**src/rtl/operand_fetch_seq.sv**
```systemverilog
// operand_fetch_seq: MSP430 operand-fetch sequencer; decodes As/Ad, fetches extension words and memory
// operands through a handshake, and hands both operands plus the destination address to execute.
module operand_fetch_seq #(
  parameter int ADDR_W      = 16,
  parameter bit USE_CG      = 1,
  parameter int ACK_TIMEOUT = 15
) (
  input  logic              clk,
  input  logic              rst,
  input  logic              start,
  input  logic              flush,
  input  logic [1:0]        as,
  input  logic              ad,
  input  logic [3:0]        src_reg,
  input  logic [3:0]        dst_reg,
  input  logic              byte_op,
  input  logic              dst_rd_en,
  input  logic [15:0]       rsrc,
  input  logic [15:0]       rdst,
  input  logic [ADDR_W-1:0] pc_in,
  input  logic [15:0]       mdb,
  input  logic              mem_ack,
  output logic [ADDR_W-1:0] mab,
  output logic              mem_rd,
  output logic              pc_inc,
  output logic              ai_wr,
  output logic [3:0]        ai_reg,
  output logic [15:0]       ai_data,
  output logic [15:0]       op_src,
  output logic [15:0]       op_dst,
  output logic [ADDR_W-1:0] dst_addr,
  output logic              ops_valid,
  input  logic              ops_taken,
  output logic              busy,
  output logic              err
);
  typedef enum logic [2:0] {IDLE, S_EXT, S_RD, D_EXT, D_RD, VALID} state_t;
  state_t state, nxt;
  logic [1:0]        as_q;
  logic              ad_q, byte_q, rd_q;
  logic [3:0]        src_q, dst_q;
  logic [15:0]       x_q;
  logic [7:0]        wcnt;
  logic              mem_st, tmo, cg_in, imm, go;
  logic [15:0]       cg_val;
  logic [ADDR_W-1:0] s_addr, d_addr;

  function automatic logic [15:0] bsel(input logic [15:0] d, input logic odd, input logic b);
    return b ? {8'h00, odd ? d[15:8] : d[7:0]} : d;
  endfunction

  assign cg_in  = USE_CG && (src_reg == 4'd3 || (src_reg == 4'd2 && as[1]));
  assign cg_val = src_reg == 4'd2 ? (as[0] ? 16'd8 : 16'd4) : (as == 2'd3 ? 16'hFFFF : {14'd0, as});
  assign mem_st = state inside {S_EXT, S_RD, D_EXT, D_RD};
  assign tmo    = mem_st && !mem_ack && wcnt == 8'(ACK_TIMEOUT - 1);
  assign imm    = src_q == 4'd0 && as_q == 2'd3;
  assign go     = mem_ack && !flush;
  // R2 in indexed mode means absolute addressing: the base register contributes nothing
  assign s_addr = imm ? pc_in
                : as_q == 2'd1 ? ((USE_CG && src_q == 4'd2) ? ADDR_W'(x_q) : ADDR_W'(x_q) + ADDR_W'(rsrc))
                : ADDR_W'(rsrc);
  assign d_addr = dst_q == 4'd2 ? ADDR_W'(mdb) : ADDR_W'(mdb) + ADDR_W'(rdst);

  always_ff @(posedge clk or negedge rst)
    if (!rst) state <= IDLE;
    else state <= nxt;

  always_comb begin
    nxt = state;
    case (state)
      IDLE:  nxt = !start ? IDLE : (as == 2'd1 && !cg_in) ? S_EXT : (as != 2'd0 && !cg_in) ? S_RD : ad ? D_EXT : VALID;
      S_EXT: nxt = mem_ack ? S_RD : tmo ? IDLE : S_EXT;
      S_RD:  nxt = mem_ack ? (ad_q ? D_EXT : VALID) : tmo ? IDLE : S_RD;
      D_EXT: nxt = mem_ack ? (rd_q ? D_RD : VALID) : tmo ? IDLE : D_EXT;
      D_RD:  nxt = mem_ack ? VALID : tmo ? IDLE : D_RD;
      VALID: nxt = ops_taken ? IDLE : VALID;
      default: nxt = IDLE;
    endcase
    if (flush) nxt = IDLE;
  end

  always_comb begin
    mem_rd    = mem_st;
    mab       = (state == S_EXT || state == D_EXT) ? pc_in : state == S_RD ? s_addr : state == D_RD ? dst_addr : '0;
    pc_inc    = go && (state == S_EXT || state == D_EXT || (state == S_RD && imm));
    ai_wr     = go && state == S_RD && as_q == 2'd3 && !imm;
    ai_reg    = ai_wr ? src_q : 4'd0;
    ai_data   = ai_wr ? rsrc + ((byte_q && src_q != 4'd1) ? 16'd1 : 16'd2) : 16'd0;
    ops_valid = state == VALID;
    busy      = state != IDLE;
    err       = tmo && !flush;
  end

  always_ff @(posedge clk or negedge rst)
    if (!rst) begin
      as_q <= '0; ad_q <= 1'b0; byte_q <= 1'b0; rd_q <= 1'b0; src_q <= '0; dst_q <= '0;
      x_q <= '0; wcnt <= '0; op_src <= '0; op_dst <= '0; dst_addr <= '0;
    end else begin
      wcnt <= (mem_st && nxt == state) ? wcnt + 8'd1 : 8'd0;
      if (!flush) begin
        if (state == IDLE && start) begin
          as_q <= as; ad_q <= ad; src_q <= src_reg; dst_q <= dst_reg; byte_q <= byte_op; rd_q <= dst_rd_en;
          if (cg_in) op_src <= cg_val;
          else if (as == 2'd0) op_src <= bsel(rsrc, 1'b0, byte_op);
          if (!ad) begin
            op_dst   <= bsel(rdst, 1'b0, byte_op);
            dst_addr <= '0;
          end
        end
        if (state == S_EXT && mem_ack) x_q <= mdb;
        if (state == S_RD && mem_ack) op_src <= bsel(mdb, mab[0], byte_q);
        if (state == D_EXT && mem_ack) begin
          dst_addr <= d_addr;
          op_dst   <= '0;
        end
        if (state == D_RD && mem_ack) op_dst <= bsel(mdb, dst_addr[0], byte_q);
      end
    end
endmodule

```
**config.mk**
```make
export PLATFORM = ihp-sg13g2
export DESIGN_NAME = operand_fetch_seq
export DESIGN_NICKNAME = d
export VERILOG_FILES = /design/src/rtl/operand_fetch_seq.sv
export SDC_FILE = /design/constraint.sdc
export NUM_CORES = 1
export LEC_CHECK = 0
export ABC_CLOCK_PERIOD_IN_PS = 4300
export CAP_MARGIN = 20
export CORE_MARGIN = 24
export CORE_UTILIZATION = 50
export CTS_CLUSTER_SIZE = 6
export DETAILED_ROUTE_END_ITERATION = 16
export DONT_BUFFER_PORTS = 1
export PLACE_DENSITY = 0.77
export SETUP_SLACK_MARGIN = 0.05
export SYNTH_ARGS = -nofsm -noshare
export SYNTH_HDL_FRONTEND = slang
export SYNTH_SLANG_ARGS = --single-unit
```
**constraint.sdc**
```tcl
create_clock -name clk -period 4.3 [get_ports clk]
set_input_delay 0.43 -clock clk [delete_from_list [all_inputs] [get_ports clk]]
set_output_delay 0.43 -clock clk [all_outputs]
set_load 0.05 [all_outputs]
```
==> results.yml, run 1 <==
sta:
  hold_viol_final: 0
  fin_skew_ns: 0.00833
  setup_slack_ns: 0.928
  drv_fanout: 1
  post-route-period-util: 0.784
  fin_setup_tns_ns: 0
  whs_ns: 0.181
  tightestPinTransition_ns: 0.656
  post-route-min-period_ns: 3.37
  grt_setup_unrepaired: "false"
  timing.fmax_ghz: 0.297
  slew_viol_final: 0
  slew_headroom: 0.738
  setup_viol: 0
worst_setup_path:
  critPathKind: "flop to output port"
  crit_chain: "a22oi_1 > o21ai_1 > a21o_2 > a21oi_2 > a221oi_1 > o21ai_1 > a21oi_2 > a21oi_2 > o21ai_1 > o21ai_1 > mux2_1 > o21ai_1"
  cp_slowest_stage_delay_ns: 0.47
  cp_max_fo: 8
  cp-start-kind: "flop"
  slowest_stage: "o21ai_1"
  worst_ep_arrival_time_ns: 2.94
  path_buf_inv: 0
  path_common_cell: "o21ai_1"
  cp_top_family: "compound AO/OA/AOI/OAI gates"
  crit_required_ns: 3.87
  worst_setup_path_end_kind: "output port"
power:
  power_mw: 3.89
  cellLeakagePower_nw: 836
  p_switching_mw: 1.35
  p_seq_frac: 0.510
  irDropWorstVdd_mv: 5.62
  intPower_mw: 2.53
  switching_share: 0.347
  p_clk_frac: 0.216
  p_per_area_nw_per_um2: 293
  pwr-share-comb: 0.274
floorplan:
  fp.dieArea_um2: 43900
  rows: 42
  start_util: 0.510
  ios: 173
  fp.coreArea_um2: 25600
  n_tap_cell: 0
  die_w_um: 210
  die_y_um: 210
detailed_routing:
  drc: 0
  drt-initial-drc-count: 542
  wirelength_um: 33600
  wire_per_inst_um: 35.9
  vias_per_cell: 7.24
  firstDrtPassIters: 4
  ant_nets: 0
  via_count: 6782
clocking:
  cts_buffer_depth: 2
  cts_root_buffer: "buf_8"
  post-cts-setup-buffer-count: 0
  numCtsBuffers: 17
  clkTransAtPathRegs_ns: 0.03
  cts_hold_buf: 0
  cts.sinks: 88
  htreeDepth: 4
  cts_tree: "built"
  cts_resized: 0
  clock_latency_ns: 0.30
cells_and_area:
  final_cell_mix: "101 x nor2_1, 93 x nand2_1, 88 x dfrbpq_1, 85 x o21ai_1, 72 x a21oi_1"
  layout.nets: 1014
  syn_to_final_growth_pct: 1.40
  final_area_um2: 13200
  multi_input_area_um2: 7500
  fillers: 1495
  mostFrequentLayoutCell: "nor2_1"
  drive_gt1_frac: 0.0363
  seq_area_um2: 4310
  num_antenna_cells: 0
  fin_util: 0.517
  instances_no_fill: 937
synth:
  syn_area_um2: 13100
  synth-seq-cells: 88
  netlist_instances: 968
  synth_ff_type: "dfrbpq_1"
  yosysSeqAreaShare: 0.330
  avgSynthCellArea_um2: 13.5
  syn-num-nets: 1051
  synth_warnings: 1
  synth_cell_types: 37
global_route:
  grt_pass1_vias: 6338
  grt_max_degree: 89
  grt_util_all_layers: 0.0990
  overflow: 0
  grt_pass1_wl_um: 48800
  antenna_found_initial: 0
placement:
  io_buffer_count: 0
  place.gp.congestion: 0.548
  placed_cell_area_um2: 12400
  hpwl_um: 26400
  dp.cells: 912
  dp_slack_ns: 1.09
outcome:
  failed_checks: "max-fanout violations"
  outcome: "finished, violations left"
run:
  drv_cap: 0
min_path:
  hp-class: "primary input to flop"
kinds of logic (layout without fill, tap and decap cells):
logic type | Yosys count | in the layout | share of synthesized area
AOI/OAI and AO/OA | 252 | 252 | 0.193
xor gates and xnor gates | 46 | 46 | 0.0511
buffers and inverters | 156 | 125 | 0.0954
DFF | 88 | 88 | 0.330
muxes | 67 | 67 | 0.0941
and+or+nand+nor | 359 | 359 | 0.236
final timing paths:
path                            cells after the start     start   endpoint  slack [ns]
min in group asynchronous                           0       rst   src_q[1]        0.23
max in group asynchronous                           0       rst  op_dst[4]        4.00
worst min-delay path                                1     flush   state[2]        0.18
worst min register to register                      1  dst_q[1]   dst_q[1]        0.32
worst max-delay path                               12    x_q[1]    mab[15]        0.93
worst max register to register                     12  src_q[2]  op_src[7]        1.48
power by group through the flow:
stage          clock [mW]  combinational [mW]  sequential [mW]
6_report            0.840                1.07             1.98
2_1_floorplan           0               0.984             1.87
4_1_cts             0.850                1.05             1.99
3_3_place_gp            0                1.02             1.99
5_1_grt             0.883                1.16             2.02
3_5_place_dp            0                1.04             2.00
cells in the mapped netlist, drive strengths merged, types with 6 or more instances:
| cell type | instances | area, um^2 |
|---|---|---|
| nand3 | 30 | 272 |
| inv | 53 | 294 |
| nand2 | 93 | 675 |
| xnor2 | 25 | 363 |
| o21ai | 85 | 771 |
| nand2b | 14 | 132 |
| and2 | 23 | 209 |
| dfrbpq | 88 | 4310 |
| nor3 | 24 | 218 |
| a21oi | 75 | 697 |
| nand4 | 7 | 76.2 |
| nand3b | 8 | 102 |
| buf | 103 | 951 |
| mux2 | 67 | 1230 |
| nor4 | 6 | 65.3 |
| xor2 | 21 | 305 |
| a22oi | 70 | 759 |
| a221oi | 7 | 102 |
| or2 | 13 | 118 |
| nor2 | 102 | 744 |
| and3 | 16 | 203 |
| nor2b | 12 | 109 |
| a21o | 15 | 192 |
| and4 | 8 | 116 |
per-layer routing:
metal	wire length, um	vias to the layer above	part of all wire	global-route usage
Metal4	2030	11	0.060	0.00415
Metal1	-	3319	-	-
Metal3	15200	295	0.45	0.159
Metal2	16300	3157	0.49	0.242
Metal5	92	-	0.0027	0
flip-flops by register name, summed over array words and instances, names as in the netlist:
name	cells
dst_q	4
byte_q	1
ad_q	1
op_dst	16
x_q	16
state	3
src_q	4
as_q	2
rd_q	1
op_src	16
wcnt	8
dst_addr	16
area by class of cell:
cell class	count	share of cell area
multi-input cells	724	0.567
inverters	53	0.0222
clock inverters	8	0.00329
clock buffers	17	0.0566
repair buffers	47	0.0258
flip-flops and latches	88	0.326
Note: power is estimated with default switching activity, not from simulation.
==> inputs of run 2 (changes only) <==
--- a/config.mk
+++ b/config.mk
@@ -5,7 +5,8 @@
 export SDC_FILE = /design/constraint.sdc
 export NUM_CORES = 1
 export LEC_CHECK = 0
-export ABC_CLOCK_PERIOD_IN_PS = 4300
+export ABC_AREA = 1
+export ABC_CLOCK_PERIOD_IN_PS = 3500
 export CAP_MARGIN = 20
 export CORE_MARGIN = 24
 export CORE_UTILIZATION = 50
==> constraint.sdc (replaced) <==
create_clock -name clk -period 3.5 [get_ports clk]
set_input_delay 0.35 -clock clk [delete_from_list [all_inputs] [get_ports clk]]
set_output_delay 0.35 -clock clk [all_outputs]
set_load 0.05 [all_outputs]
==> run 2 against run 1 <==
Compared with the run above: the flow still finishes with violations (max-fanout violations); utilization rose by 3.3 points; hold slack got worse by 0.051 ns; via count down 0.55%; clock power up 21%; die area is 6.9% lower; combinational power is essentially flat; synthesized area decreased by 8.9%; clock skew increased by 0.0030 ns; synthesized cell count grew 0.41%; sequential cell count did not move; setup slack lost 0.23 ns.
==> results.yml, run 2 <==
worst_setup_path:
  crit_required_ns: 3.15
  cp-start-kind: "flop"
  worst_ep_arrival_time_ns: 2.45
  critPathKind: "flop to output port"
  worst_setup_path_end_kind: "output port"
  cp_max_fo: 4
synth:
  netlist_top_cells_area: "dfrbpq_1 36%, o21ai_1 11%, nand2_1 11%"
  synth_top_cell_area_share: 0.363
  synth_compound_area_frac: 0.184
  netlist_instances: 972
  synth_cell_types: 30
  synth_comb_area_leader: "simple AND/OR/NAND/NOR gates"
  synth_ff_type: "dfrbpq_1"
  yosysTopAreaCell: "dfrbpq_1"
  syn-num-nets: 1055
  yosysMostFrequentCell: "nand2_1"
  syn_area_um2: 11900
  avgSynthCellArea_um2: 12.2
  synth_warnings: 1
  synthSimpleGateAreaFrac: 0.306
  synthXorXnorAreaFrac: 0.0256
  muxShareOfSynthArea: 0.0305
  synth-seq-cells: 88
  netlist_top_cells_count: "173 x nand2_1, 141 x o21ai_1, 135 x inv_1"
  yosysSeqAreaShare: 0.363
floorplan:
  rows: 40
  fp.coreArea_um2: 23300
  die_y_um: 202
  n_tap_cell: 0
  fp.dieArea_um2: 40900
  die_w_um: 202
  ios: 173
  start_util: 0.510
detailed_routing:
  drt-initial-drc-count: 584
  vias_per_cell: 6.63
  firstDrtPassIters: 5
  wire_per_inst_um: 31.2
  via_count: 6745
  ant_nets: 0
  wirelength_um: 31700
  drt-metal2-wl_um: 15500
  wl_metal4_um: 1500
  wl_metal3_um: 14700
  drc: 0
outcome:
  failed_checks: "max-fanout violations"
  outcome: "finished, violations left"
placement:
  hpwl_um: 26200
  io_buffer_count: 0
  place.gp.congestion: 0.546
  placed_cell_area_um2: 12000
sta:
  slew_headroom: 0.712
  fin_skew_ns: 0.0113
  timing.fmax_ghz: 0.357
  slew_viol_final: 0
  setup_viol: 0
  post-route-period-util: 0.800
  tightestPinTransition_ns: 0.722
  fin_setup_tns_ns: 0
  grt_setup_unrepaired: "false"
  hold_viol_final: 0
  drv_fanout: 1
  post-route-min-period_ns: 2.80
clocking:
  cts.sinks: 88
  cts_hold_buf: 0
  numCtsBuffers: 17
  cts_tree: "built"
  cts_resized: 0
  post-cts-setup-buffer-count: 0
  clkTransAtPathRegs_ns: 0.03
  htreeDepth: 4
  cts_buffer_depth: 2
  cts_root_buffer: "buf_8"
  clock_latency_ns: 0.30
global_route:
  antenna_found_initial: 0
  grt_pass1_vias: 6456
  overflow: 0
  grt_util_all_layers: 0.102
  grt_pass1_wl_um: 47100
  grt_max_degree: 89
run:
  drv_cap: 0
cells_and_area:
  layout.nets: 1095
  syn_to_final_growth_pct: 7.71
  final_area_um2: 12800
  drive_gt1_frac: 0.0521
  fillers: 1393
  mostFrequentLayoutCell: "nand2_1"
  final_cell_mix: "173 x nand2_1, 143 x inv_1, 141 x o21ai_1, 88 x dfrbpq_1, 82 x nor2_1"
  num_antenna_cells: 0
power:
  p_switching_mw: 1.54
  switching_share: 0.345
  intPower_mw: 2.93
  p_clk_frac: 0.227
  pwr-share-comb: 0.237
  cellLeakagePower_nw: 705
  p_per_area_nw_per_um2: 349
  irDropWorstVdd_mv: 5.67
  p_seq_frac: 0.536
min_path:
  hp-class: "primary input to flop"
## run 2: cell count changes in the layout (fill, tap and decap cells not counted), moves of 23 or more
| cell | previous run | this run |
|---|---|---|
| a21oi_1 | 72 | 49 |
| a22oi_1 | 70 | 21 |
| inv_1 | 58 | 143 |
| mux2_1 | 60 | 20 |
| nand2_1 | 93 | 173 |
| nand3_1 | 30 | 70 |
| o21ai_1 | 85 | 141 |
## run 2: per-stage QoR
| step | power, mW | setup WS [ns] | utilization | hold slack [ns] | instances |
|---|---|---|---|---|---|
| 3_3_place_gp | 3.43 | 0.911 | 0.516 | 0.274 | 993 |
| 2_1_floorplan | 3.16 | 0.989 | - | 0.256 | 972 |
| 4_1_cts | 4.48 | 0.665 | 0.550 | 0.123 | 1018 |
| 6_report | 4.47 | 0.698 | 0.550 | 0.130 | 1018 |
| 3_5_place_dp | 3.46 | 0.889 | 0.516 | 0.279 | 993 |
| 5_1_grt | 4.67 | 0.423 | 0.550 | 0.0931 | 1018 |
## run 2: layout make-up
type                    count  area, um^2  area share
clock buffers              17         749      0.0585
flip-flops and latches     88        4310       0.337
clock inverters             8        43.5     0.00340
inverters                 136         742      0.0579
repair buffers             63         457      0.0357
multi-input cells         706        6500       0.508
## run 2: power by group through the flow
stage	logic, mW	registers [mW]	clock network, mW
CTS	1.05	2.40	1.02
floorplan	0.851	2.30	0
global placement	1.02	2.41	0
detailed placement	1.04	2.41	0
finish	1.06	2.40	1.02
global route	1.18	2.44	1.06
## run 2: per-layer routing
layer   global-route usage  up-vias  share of wire
Metal4             0.00106        0          0.047
Metal1                   -     3354              -
Metal2               0.247     3154           0.49
Metal5                   0        -              0
Metal3               0.167      237           0.46
## run 2: critical path, stage by stage, from the launching register on
cell and delay, ns:
dfrbpq_1 0.24, nor2_2 0.06, o21ai_1 0.15, nand2_2 0.07, nand2_2 0.05, nand2_2 0.06
nand3_1 0.06, nand2_1 0.09, a21oi_2 0.09, nand2b_2 0.06, nand3_1 0.06, nand4_1 0.14
nand2b_2 0.06, nand3b_1 0.13, nand2b_2 0.05, nand3b_1 0.12, nand2b_1 0.09, nand2_1 0.06
nand2_1 0.04, nand3_1 0.08, nand2_1 0.05, nand2_1 0.05, nand2_1 0.04, nand2_1 0.27
## run 2: kinds of logic (layout without fill, tap and decap cells)
logic type,after synthesis,after routing
DFF,88,88
xor gates and xnor gates,21,21
buffers and inverters,178,224
AOI/OAI and AO/OA,228,228
muxes,20,20
and+or+nand+nor,437,437
## run 2: worst paths after layout
path | start | end | slack, ns | cells past startpoint
setup / recovery | x_q[1] | mab[14] | 0.70 | 23
hold / removal | flush | state[2] | 0.13 | 1
setup reg to reg | state[1] | op_dst[14] | 0.89 | 11
hold reg to reg | wcnt[0] | wcnt[0] | 0.29 | 1
max in group asynchronous | rst | wcnt[2] | 3.26 | 0
min in group asynchronous | rst | op_src[5] | 0.16 | 0
==> inputs of run 3 (changes only) <==
--- a/config.mk
+++ b/config.mk
@@ -5,15 +5,15 @@
 export SDC_FILE = /design/constraint.sdc
 export NUM_CORES = 1
 export LEC_CHECK = 0
-export ABC_AREA = 1
-export ABC_CLOCK_PERIOD_IN_PS = 3500
+export ABC_AREA = 0
+export ABC_CLOCK_PERIOD_IN_PS = 2420
 export CAP_MARGIN = 20
 export CORE_MARGIN = 24
 export CORE_UTILIZATION = 50
 export CTS_CLUSTER_SIZE = 6
 export DETAILED_ROUTE_END_ITERATION = 16
 export DONT_BUFFER_PORTS = 1
-export PLACE_DENSITY = 0.77
+export PLACE_DENSITY = 0.8
 export SETUP_SLACK_MARGIN = 0.05
 export SYNTH_ARGS = -nofsm -noshare
 export SYNTH_HDL_FRONTEND = slang
==> constraint.sdc (replaced) <==
create_clock -name clk -period 2.42 [get_ports clk]
set_input_delay 0.242 -clock clk [delete_from_list [all_inputs] [get_ports clk]]
set_output_delay 0.242 -clock clk [all_outputs]
set_load 0.05 [all_outputs]
==> run 3 against run 2 <==
Compared with the run above: the flow finishes with violations (max-fanout violations, negative setup slack); via count is 9.2% higher; die area is 7.4% higher; largest power group unchanged; count of clock-buffer cells in the layout stayed put.
==> results.yml, run 3 (same netlist as run 1, synthesis figures left out) <==
floorplan:
  n_tap_cell: 0
  die_w_um: 210
  start_util: 0.510
  fp.coreArea_um2: 25600
  die_y_um: 210
  fp.dieArea_um2: 43900
  rows: 42
  ios: 173
clocking:
  numCtsBuffers: 17
  cts.sinks: 88
  cts_root_buffer: "buf_8"
  cts_buffer_depth: 2
  htreeDepth: 4
  clock_latency_ns: 0.31
  cts_tree: "built"
  clkTransAtPathRegs_ns: 0.03
sta:
  slew_headroom: 0.747
  setup_slack_ns: -0.208
  timing.fmax_ghz: 0.381
  drv_fanout: 1
  grt_setup_unrepaired: "true"
  hold_viol_final: 0
  fin_skew_ns: 0.0118
  slew_viol_final: 0
  tightestPinTransition_ns: 0.635
  post-route-min-period_ns: 2.63
  post-route-period-util: 1.09
  setup_viol: 7
detailed_routing:
  vias_per_cell: 7.03
  drt-initial-drc-count: 664
  firstDrtPassIters: 5
  via_count: 7363
  wirelength_um: 34900
  drc: 0
  wire_per_inst_um: 33.3
  ant_nets: 0
worst_setup_path:
  r2r_setup_slack_ns: 0.39
  slowest_stage: "mux2_1"
  crit_chain: "a22oi_1 > o21ai_1 > a21o_2 > a21oi_2 > a221oi_1 > buf_2 > nor3_2 > a21oi_2 > a21oi_2 > o21ai_1 > buf_1 > o21ai_1 > mux2_1 > o21ai_1 > buf_8"
  cp_slowest_stage_delay_ns: 0.20
  reg2reg_to: "op_src[7]"
  reg2regPathDepth: 14
  worst_ep_arrival_time_ns: 2.39
  cp-start-kind: "flop"
  r2r_start: "src_q[2]"
  crit_required_ns: 2.18
  path_common_cell: "o21ai_1"
  cp_max_fo: 3
  worst_setup_path_end_kind: "output port"
  critPathKind: "flop to output port"
min_path:
  hp-class: "primary input to flop"
  min_to: "x_q[14]"
  hold_path_depth: 2
  hp-start: "mdb[14]"
placement:
  hpwl_um: 26500
  io_buffer_count: 0
  place.gp.congestion: 0.544
  dp_slack_ns: -0.0393
power:
  power_mw: 7.29
  irDropWorstVdd_mv: 19.9
  cellLeakagePower_nw: 781
  p_per_area_nw_per_um2: 507
cells_and_area:
  syn_to_final_growth_pct: 10.1
  mostFrequentLayoutCell: "buf_1"
  fin_util: 0.562
  layout.nets: 1124
  drive_gt1_frac: 0.0936
  final_cell_mix: "113 x buf_1, 98 x nor2_1, 91 x nand2_1, 85 x o21ai_1, 83 x dfrbpq_1"
  num_antenna_cells: 0
global_route:
  overflow: 0
  antenna_found_initial: 0
  grt_pass1_vias: 6646
  grt_util_all_layers: 0.101
  grt_pass1_wl_um: 50300
  grt_max_degree: 89
run:
  drv_cap: 0
outcome:
  failed_checks: "max-fanout violations, negative setup slack"
  outcome: "finished, violations left"
==> run 3: routing by layer <==
layer   share of wire  vias up  routed length, um  global-route usage
Metal3           0.44      370              15400               0.159
Metal2           0.49     3446              17000               0.254
Metal1              -     3540                  -                   -
Metal4          0.071        7               2470             0.00286
Metal5         0.0011        -                 39                   0
==> run 3: area by class of cell <==
cell class                 instances  area, um^2
inverter                          53         294
clock buffer                      17         749
timing repair buffer             157        1390
fill                            1448       11200
multi-input combinational        724        7580
sequential                        88        4320
clock inverter                     8        43.5
==> run 3: worst max path at each step <==
stage,endpoint,slack [ns],start
5_1_grt,mab[10],-0.39,x_q[1]
4_1_cts,mab[12],-0.11,x_q[1]
3_5_place_dp,mab[13],-0.04,x_q[1]
3_3_place_gp,mab[13],0.06,x_q[1]
2_1_floorplan,mab[15],0.04,rsrc[0]
6_report,mab[15],-0.21,x_q[0]
==> run 3: through the flow <==
step | hold slack [ns] | area [um^2] | TNS, ns | cells
2_1_floorplan | 0.299 | 13100 | 0 | 968
3_3_place_gp | 0.307 | 12900 | 0 | 956
3_5_place_dp | 0.309 | 12900 | -0.0511 | 956
4_1_cts | 0.00707 | 14100 | -0.371 | 1029
5_1_grt | 0.0000595 | 14400 | -2.78 | 1047
6_report | 0.0339 | 14400 | -1.05 | 1047
==> run 3: where the power goes <==
group | switching (mW) | internal, mW
Clock | 0.476 | 1.00
Combinational | 1.22 | 1.08
Sequential | 0.818 | 2.69
Total | 2.52 | 4.77
==> run 3: timing repair <==
| item | CTS | global route |
|---|---|---|
| hold buffers | 1 | 1 |
| endpoints found under the setup margin | 15 | 24 |
| resized for setup | 20 | 30 |
| hold endpoints to repair | 1 | 2 |
| setup buffers | 48 | 20 |
| pin swaps | 24 | 32 |
==> run 3: worst max-delay path, delay by kind of cell, from the launching register on <==
kind	cells	cell delay (ns)
muxes	1	0.20
DFF	1	0.19
and+or+nand+nor	1	0.14
buffers and inverters	3	0.35
AOI/OAI and AO/OA	10	1.22
